==> src/rtl/nibble_serial_adder_pkg.sv <==
// Shared definitions for the nibble-serial adder: FSM state encoding,
// slice width and the index-width helper.
package nibble_serial_adder_pkg;

    localparam int unsigned NIBBLE_W = 4;

    typedef enum logic [1:0] {
        IDLE = 2'd0,
        RUN  = 2'd1,
        DONE = 2'd2
    } state_t;

    // Width of the nibble index: clog2(n), but never less than one bit.
    function automatic int unsigned idx_width(input int unsigned n);
        return (n > 1) ? $clog2(n) : 1;
    endfunction

endpackage

==> src/rtl/nibble_serial_adder_if.sv <==
// Request/result bundle of the nibble-serial adder.
interface nibble_serial_adder_if
    import nibble_serial_adder_pkg::*;
#(
    parameter int unsigned NIBBLES = 4
);
    localparam int unsigned W = NIBBLE_W * NIBBLES;

    logic         start;
    logic [W-1:0] a;
    logic [W-1:0] b;
    logic         ci;
    logic         busy;
    logic         done;
    logic [W-1:0] s;
    logic         co;
    logic         ov;

    modport master (output start, a, b, ci, input busy, done, s, co, ov);
    modport slave  (input start, a, b, ci, output busy, done, s, co, ov);
endinterface

==> src/rtl/nibble_serial_adder_rca4.sv <==
// Existing 4-bit ripple-carry adder, used as the per-nibble datapath.
module nibble_serial_adder_rca4
    import nibble_serial_adder_pkg::*;
(
    input  logic [NIBBLE_W-1:0] i_a,
    input  logic [NIBBLE_W-1:0] i_b,
    input  logic                i_ci,
    output logic [NIBBLE_W-1:0] o_s,
    output logic                o_co
);
    logic [NIBBLE_W:0] w_c;

    // Ripple the carry through four full adders.
    always_comb begin
        w_c    = '0;
        o_s    = '0;
        w_c[0] = i_ci;
        for (int unsigned i = 0; i < NIBBLE_W; i++) begin
            o_s[i]   = i_a[i] ^ i_b[i] ^ w_c[i];
            w_c[i+1] = (i_a[i] & i_b[i]) | (w_c[i] & (i_a[i] ^ i_b[i]));
        end
        o_co = w_c[NIBBLE_W];
    end
endmodule

==> src/rtl/nibble_serial_adder.sv <==
// Wide adder that feeds one nibble per clock through a single 4-bit
// ripple-carry adder, LSB nibble first, keeping the carry in a register.
module nibble_serial_adder
    import nibble_serial_adder_pkg::*;
#(
    parameter int unsigned NIBBLES = 4
)
(
    input  logic                 clk,
    input  logic                 reset,
    nibble_serial_adder_if.slave bus
);
    localparam int unsigned W     = NIBBLE_W * NIBBLES;
    localparam int unsigned IDX_W = idx_width(NIBBLES);

    state_t            r_state;
    state_t            w_state_nxt;
    logic [IDX_W-1:0]  r_idx;
    logic              r_carry;
    logic [W-1:0]      r_a;
    logic [W-1:0]      r_b;
    logic [W-1:0]      r_work;
    logic [W-1:0]      r_s;
    logic              r_co;
    logic              r_ov;

    logic [W-1:0]          w_a_sh;
    logic [W-1:0]          w_b_sh;
    logic [NIBBLE_W-1:0]   w_nib_s;
    logic                  w_nib_co;
    logic [W-1:0]          w_work_nxt;
    logic                  w_last;
    logic                  w_ov;

    assign w_a_sh = r_a >> (NIBBLE_W * r_idx);
    assign w_b_sh = r_b >> (NIBBLE_W * r_idx);
    assign w_last = (r_idx == IDX_W'(NIBBLES - 1));

    nibble_serial_adder_rca4 u_rca4 (
        .i_a  (w_a_sh[NIBBLE_W-1:0]),
        .i_b  (w_b_sh[NIBBLE_W-1:0]),
        .i_ci (r_carry),
        .o_s  (w_nib_s),
        .o_co (w_nib_co)
    );

    // Work word with the current nibble's sum merged in at slot idx.
    always_comb begin
        w_work_nxt = r_work;
        for (int unsigned n = 0; n < NIBBLES; n++) begin
            if (r_idx == IDX_W'(n)) begin
                w_work_nxt[NIBBLE_W*n +: NIBBLE_W] = w_nib_s;
            end
        end
        w_ov = (r_a[W-1] == r_b[W-1]) && (w_work_nxt[W-1] != r_a[W-1]);
    end

    // State register.
    always_ff @(posedge clk) begin
        if (reset) begin
            r_state <= IDLE;
        end else begin
            r_state <= w_state_nxt;
        end
    end

    // Next-state and status outputs.
    always_comb begin
        w_state_nxt = r_state;
        bus.busy    = 1'b0;
        bus.done    = 1'b0;
        case (r_state)
            IDLE: begin
                if (bus.start) begin
                    w_state_nxt = RUN;
                end
            end
            RUN: begin
                bus.busy = 1'b1;
                if (w_last) begin
                    w_state_nxt = DONE;
                end
            end
            DONE: begin
                bus.done    = 1'b1;
                w_state_nxt = IDLE;
            end
            default: w_state_nxt = IDLE;
        endcase
    end

    // Operand latch, per-nibble accumulation and result registers.
    always_ff @(posedge clk) begin
        if (reset) begin
            r_idx   <= '0;
            r_carry <= 1'b0;
            r_a     <= '0;
            r_b     <= '0;
            r_work  <= '0;
            r_s     <= '0;
            r_co    <= 1'b0;
            r_ov    <= 1'b0;
        end else begin
            case (r_state)
                IDLE: begin
                    if (bus.start) begin
                        r_a     <= bus.a;
                        r_b     <= bus.b;
                        r_carry <= bus.ci;
                        r_idx   <= '0;
                    end
                end
                RUN: begin
                    r_work  <= w_work_nxt;
                    r_carry <= w_nib_co;
                    r_idx   <= w_last ? '0 : r_idx + 1'b1;
                    if (w_last) begin
                        r_s  <= w_work_nxt;
                        r_co <= w_nib_co;
                        r_ov <= w_ov;
                    end
                end
                default: ;
            endcase
        end
    end

    assign bus.s  = r_s;
    assign bus.co = r_co;
    assign bus.ov = r_ov;
endmodule

==> src/flat_wrapper.sv <==
// flat-port wrapper written by rule: the top's interface ports become plain ports
module nibble_serial_adder_flat import nibble_serial_adder_pkg::*;
#(
    parameter int unsigned NIBBLES = 4
)
  (clk, reset, bus_start, bus_a, bus_b, bus_ci, bus_busy, bus_done, bus_s, bus_co, bus_ov);
  nibble_serial_adder_if #(.NIBBLES(NIBBLES)) bus_i ();
  input  logic clk;
  input  logic reset;
  input wire logic [$bits(bus_i.start)-1:0] bus_start;
  input wire logic [$bits(bus_i.a)-1:0] bus_a;
  input wire logic [$bits(bus_i.b)-1:0] bus_b;
  input wire logic [$bits(bus_i.ci)-1:0] bus_ci;
  output wire logic [$bits(bus_i.busy)-1:0] bus_busy;
  output wire logic [$bits(bus_i.done)-1:0] bus_done;
  output wire logic [$bits(bus_i.s)-1:0] bus_s;
  output wire logic [$bits(bus_i.co)-1:0] bus_co;
  output wire logic [$bits(bus_i.ov)-1:0] bus_ov;
  assign bus_i.start = bus_start;
  assign bus_i.a = bus_a;
  assign bus_i.b = bus_b;
  assign bus_i.ci = bus_ci;
  assign bus_busy = bus_i.busy;
  assign bus_done = bus_i.done;
  assign bus_s = bus_i.s;
  assign bus_co = bus_i.co;
  assign bus_ov = bus_i.ov;
  nibble_serial_adder #(.NIBBLES(NIBBLES)) u_core (.clk(clk), .reset(reset), .bus(bus_i));
endmodule
==> config.mk <==
export PLATFORM = ihp-sg13g2
export DESIGN_NAME = nibble_serial_adder_flat
export DESIGN_NICKNAME = d
export VERILOG_FILES = /design/src/rtl/nibble_serial_adder_pkg.sv /design/src/rtl/nibble_serial_adder_if.sv /design/src/rtl/nibble_serial_adder_rca4.sv /design/src/rtl/nibble_serial_adder.sv /design/src/flat_wrapper.sv
export SDC_FILE = /design/constraint.sdc
export NUM_CORES = 1
export LEC_CHECK = 0
export CAP_MARGIN = 20
export CORE_MARGIN = 20
export CORE_UTILIZATION = 60
export DETAILED_ROUTE_END_ITERATION = 16
export DONT_BUFFER_PORTS = 1
export PLACE_DENSITY = 0.82
export SLEW_MARGIN = 20
export SYNTH_ARGS = -nofsm -noshare
export SYNTH_HDL_FRONTEND = slang
export SYNTH_SLANG_ARGS = --single-unit
==> constraint.sdc <==
create_clock -name clk -period 4.26 [get_ports clk]
set_input_delay 0 -clock clk [delete_from_list [all_inputs] [get_ports clk]]
set_output_delay 0 -clock clk [all_outputs]
set_load 0.02 [all_outputs]
; Word-level counts from Yosys, hierarchy flattened
; Cells that the tools add are included.
[op_classes]
bitwise_logic = 20
shift = 2
n_mux = 14
n_reduce_logical = 8
add_sub_neg = 1
n_eq_ne = 9
[ops]
columns = op, n
row1 = right shift 16 x 4 -> 4 bit, 2
row2 = two-way mux 4 bit, 4
row3 = AND 1 bit, 8
row4 = two-way mux 2 bit, 4
row5 = one-hot mux 2 bit (2 select lines), 2
row6 = AND reduction 2 bit, 4
row7 = bitwise XOR 1 bit, 8
row8 = "== test 2 bit, second input constant", 3
row9 = "== test 2 x 1 -> 1 bit, second input constant", 2
row10 = zero test 2 bit, 2
row11 = OR 1 bit, 4
row12 = two-way mux 1 bit, 3
row13 = "adder 2 x 1 -> 2 bit, second input constant", 1
row14 = "!= test 2 x 1 -> 1 bit, second input constant", 1
row15 = "!= test 2 bit, second input constant", 1
row16 = one-hot mux 1 bit (2 select lines), 1
row17 = nonzero test 2 bit, 1
row18 = == test 1 bit, 1
row19 = logical AND 1 bit, 1
row20 = != test 1 bit, 1
[word_totals]
elab_cells = 63
output_inout_bits = 20
ff_bits = 71
inputBits = 36

; Logic depth before layout (Yosys ltp)
[depth]
word_depth = 12
ltp_mapped = 9
depth_no_buf = 7

; Hierarchy
; Synthesis repeated with hierarchy kept, for this count alone.
[hier_totals]
hier_cells = 343
area_unflattened_um2 = 6105.3
[by_module_without_submodules]
columns = mod, n_inst, seq_area_each_um2, cells_each, area_each_um2
row1 = nibble_serial_adder, 1, 3282.2, 321, 5865.9
row2 = nibble_serial_adder_rca4, 1, 0.0, 22, 239.5

; Least setup slack after synthesis
; OpenSTA, ideal clock, no wires.
[synth_path]
path_kind = reg-to-reg
startpoint = register u_core.r_idx[0]
endpoint = register u_core.r_ov (netlist: u_core.bus.ov)
setup_time_ps = 126
setup_slack_ps = 2900
arrival_time_ps = 1234
period_less_slack_ps = 1360
path_stages_with_launch = 9
required_time_ps = 4134
n_path_buf = 2
path_cell_list = dfrbpq_1 -> buf_16 -> buf_4 -> mux4_1 -> o21ai_1 -> a22oi_1 -> o21ai_1 -> a21o_1 -> nand3_1
[synth_via]
elab_chain_cells = 12
elab_cells_between_ends = 21
classes_between = eq/ne: 2 / shift: 2 / mux: 1 / bitwise: 14 / reduce/logical: 2
[synth_lines]
columns = element, line_no
row1 = start: declaration, nibble_serial_adder.sv:18  ; logic [IDX_W-1:0] r_idx;
row2 = start signal: assignment, nibble_serial_adder.sv:116  ; r_idx <= w_last ? '0 : r_idx + 1'b1;
row3 = "right shift 16 x 4 -> 4 bit, on equally long branches", "nibble_serial_adder.sv:35, nibble_serial_adder.sv:36"
row4 = bitwise XOR 1 bit, nibble_serial_adder_rca4.sv:20  ; w_c[i+1] = (i_a[i] & i_b[i]) | (w_c[i] & (i_a[i] ^ i_b[i]));
row5 = AND 1 bit, nibble_serial_adder_rca4.sv:20
row6 = OR 1 bit, nibble_serial_adder_rca4.sv:20
row7 = AND 1 bit, nibble_serial_adder_rca4.sv:20
row8 = OR 1 bit, nibble_serial_adder_rca4.sv:20
row9 = AND 1 bit, nibble_serial_adder_rca4.sv:20
row10 = OR 1 bit, nibble_serial_adder_rca4.sv:20
row11 = bitwise XOR 1 bit, nibble_serial_adder_rca4.sv:19  ; o_s[i] = i_a[i] ^ i_b[i] ^ w_c[i];
row12 = two-way mux 4 bit, nibble_serial_adder.sv:51  ; if (r_idx == IDX_W'(n)) begin
row13 = != test 1 bit, nibble_serial_adder.sv:55  ; w_ov = (r_a[W-1] == r_b[W-1]) && (w_work_nxt[W-1] != r_a[W-1]);
row14 = logical AND 1 bit, nibble_serial_adder.sv:55
row15 = end signal: assignment, nibble_serial_adder.sv:120  ; r_ov <= w_ov;
row16 = end: declaration, nibble_serial_adder.sv:25  ; logic r_ov;
; Parallel ways exist; a longest one is shown, timed or not.
; A chain may end at the register's enable or synchronous reset.

; Final worst setup path
[layout_path]
startpoint = register u_core.r_state[0]
endpoint = register u_core.r_a[4]
[layout_via]
elab_chain_cells = 2
[layout_lines]
columns = element, line_no
row1 = start: declaration, nibble_serial_adder.sv:16  ; state_t r_state;
row2 = start signal: assignment, nibble_serial_adder.sv:63  ; r_state <= w_state_nxt;
row3 = zero test 2 bit, nibble_serial_adder.sv:104  ; case (r_state)
row4 = AND reduction 2 bit (no source line), --
row5 = end signal: assignment, nibble_serial_adder.sv:107  ; r_a <= bus.a;
row6 = end: declaration, nibble_serial_adder.sv:20  ; logic [W-1:0] r_a;
; No other way between the ends.

==> results_dict.tcl <==
set metrics [dict create \
    area_growth_pct 26.8 \
    hp-class "input pin to flop" \
    finalCritPeriodShare_pct 42.0 \
    setup-tns-final_ns 0 \
    max_slew.worst_pin.slew_ns 0.479 \
    dr.pass1.iters 4 \
    clockBufferDepth 2 \
    num_rows 25 \
    numClockSinks 67 \
    critPathKind "flop to flop" \
    yosys.area.top_type_share_pct 55.9 \
    synth_cell_type_count 26 \
    clk_pin_slew_ns 0.03 \
    die_h_um 139 \
    cts_tree "built" \
    io_buffers 0 \
    crit_start "u_core.r_state[0]$_SDFFE_PP0P_" \
    via_count 2731 \
    min_from "bus_b[5]" \
    reg2reg_from "u_core.r_state[0]$_SDFFE_PP0P_" \
    power.share.clock_pct 32.1 \
    required_ns 4.47 \
    io_pins 56 \
    fin_crit_ns 1.79 \
    drt-metal2-wl_mm 6.72 \
    root_buffer "buf_4" \
    drive_gt1_share_pct 3.51 \
    finalHoldViolCount 0 \
    holdPathStages 3 \
    final_core_util_pct 80.1 \
    drv_fanout 1 \
    slew_violations 0 \
    cp-end-kind "flop" \
    crit_fanout 8 \
    overflow 0 \
    drc 0 \
    max_freq_ghz 0.559 \
    taps 0 \
    cts_made_buffers 17 \
    holdWs_ns 0.139 \
    post-cts-setup-buffers 0 \
    stdcell_count 485 \
    wl_metal3_mm 4.50 \
    r2r_slack_ns 2.47 \
    antenna_found_initial 0 \
    initial_utilization_pct 63.1 \
    rsz0062_at_grt "false" \
    ys_seq_area_share_pct 55.9 \
    htree_levels 4 \
    hold_path_end "u_core.r_b[5]$_SDFFE_PP0P_" \
    peakVddDrop_uv 2330 \
    clock_latency_ns 0.34 \
    post_synth.cell_area_avg_um2 17.0 \
    drtIter0Drc 183 \
    place_congestion 0.502 \
    arrival_ns 2.00 \
    synth_cells 345 \
    r2r-end "u_core.r_a[4]$_SDFFE_PP0P_" \
    internal_power_w 0.00122 \
    status "finished, violations left" \
    grt_max_degree 67 \
    power_density_nw_per_um2 198 \
    grt_usage_pct 8.30 \
    hpwl_mm 7.90 \
    final_nets 510 \
    pwr-share-comb_pct 7.5 \
    core_um2 9300 \
    syn_area_um2 5870 \
    cellLeakagePower_nw 164 \
    switching_share_pct 17.0 \
    totalWireLength_mm 11.7 \
    start_kind "flop" \
    yosys_warnings 1 \
    p_switching_w 0.000251 \
    fp.dieW_um 139 \
    ys_ff_latch 67 \
    antenna_left 0 \
    slew_headroom_pct 80.9 \
    die-area_um2 19300 \
    avgRoutedWirePerCell_um 24.1 \
    yosysTopAreaCell "dfrbpq_1" \
    setup_viol 0 \
    synth_area_leaders "dfrbpq_1 (56%), nand2_1 (13%), a21oi_1 (9.9%)" \
    finClkSkew_ns 0.00845 \
    grt_pass1_vias 2644 \
    p_seq_share_pct 60.4 \
    wl_metal4_um 443 \
    violations "max-fanout violations" \
    grt_pass1_wl_mm 17.6 \
    r2r.worst_path.cells 6 \
    synthFlopType "dfrbpq_1" \
    dr.max_layer_used "Metal4" \
    cap_violations 0 \
    num_antenna_cells 0 \
    place_inst 404 \
    vias_per_cell 5.63 \
]
-- Yosys cell counts, drive strengths merged (2+ instances only) --
library cell  instances
xor2                  2
a21o                  2
o21ai                15
dfrbpq               67
mux4                  8
nor2                 14
a21oi                64
or3                   2
nand2b                6
buf                  25
nand3                 7
xnor2                 5
inv                   4
and2                  2
nor2b                 4
a22oi                 4
nand2               108
-- area by class of cell --
cell class / instances / area, µm²
flip-flops and latches: 67 / 3280
multi-input cells: 248 / 2330
fillers: 369 / 1850
repair buffers: 69 / 864
tie cells: 67 / 486
clock buffers: 17 / 392
clock inverters: 13 / 70.8
inverters: 4 / 21.8
-- power by group through the flow --
stage          Clock (W)  Combinational, W  Sequential [W]
2_1_floorplan          0         0.0000696        0.000893
3_3_place_gp           0         0.0000727        0.000898
3_5_place_dp           0         0.0000758        0.000898
4_1_cts         0.000475          0.000106        0.000889
5_1_grt         0.000505          0.000120        0.000891
6_report        0.000473          0.000111        0.000890
-- registers in the layout (all words and copies together), names as in the netlist --
name	count
u_core.r_a	16
u_core.r_idx	2
u_core.bus.s	16
u_core.bus.co	1
u_core.r_carry	1
u_core.bus.ov	1
u_core.r_state	2
u_core.r_work	12
u_core.r_b	16
-- stage by stage --
step	power, W	instance area, µm²	setup slack, ns
after CTS	0.00147	7360	2.57
after floorplan	0.000962	6350	2.90
after global routing	0.00152	7440	2.34
after global placement	0.000970	6250	2.69
final	0.00147	7440	2.47
after detailed placement	0.000974	6250	2.63
-- worst max path at each step --
stage | to | slack [ns] | cells past startpoint
floorplan | u_core.bus.ov$_SDFFE_PP0P_ | 2.90 | 8
global placement | u_core.bus.ov$_SDFFE_PP0P_ | 2.69 | 7
detailed placement | u_core.bus.ov$_SDFFE_PP0P_ | 2.63 | 7
CTS | u_core.r_a[4]$_SDFFE_PP0P_ | 2.57 | 6
global route | u_core.r_a[4]$_SDFFE_PP0P_ | 2.34 | 6
finish | u_core.r_a[4]$_SDFFE_PP0P_ | 2.47 | 6
-- cell usage in the layout, fill, tap and decap left out, drive strengths merged --
master / synthesis / layout
xnor2: 5 / 5
nand2: 108 / 108
a21oi: 64 / 64
nor2: 14 / 14
nand3b: 1 / 1
nor3: 1 / 1
nand3: 7 / 7
nand2b: 6 / 6
inv: 4 / 17
mux4: 8 / 8
a22oi: 4 / 4
xor2: 2 / 2
tiehi: 1 / 67
nor2b: 4 / 4
dfrbpq: 67 / 67
dlygate4sd3: 0 / 40
buf: 25 / 46
and2: 2 / 2
a21o: 2 / 2
or3: 2 / 2
nand4: 1 / 1
or2: 1 / 1
nor4: 1 / 1
o21ai: 15 / 15
-- logic make-up after synthesis --
| kind of cell | count (synthesis) | synth area share, % |
|---|---|---|
| multiplexers | 8 | 5.19 |
| flip-flops | 67 | 55.9 |
| AO/OA/AOI/OAI | 85 | 13.4 |
| AND/OR/NAND/NOR | 148 | 19.4 |
| XOR/XNOR | 7 | 1.73 |
| other | 1 | 0.124 |
| buffers and inverters | 29 | 4.30 |
-- routing by layer --
metal   GRT usage, %  vias up
Metal5             0        -
Metal4        0.0962        0
Metal3          11.3       89
Metal2          23.3     1217
Metal1             -     1425
-- timing repair --
item	CTS	global route
hold buffers	40	0
hold endpoints to repair	67	0
gates resized for setup	0	0
-- worst max-delay path, cell delays in order, from the launching register on --
cell and delay [ns]:
dfrbpq_1 0.23, nor3_1 0.42, buf_1 0.22, buf_1 0.19, nand2_1 0.09, a21oi_1 0.09, dlygate4sd3_1 0.41
(Power assumes the default switching activity.)
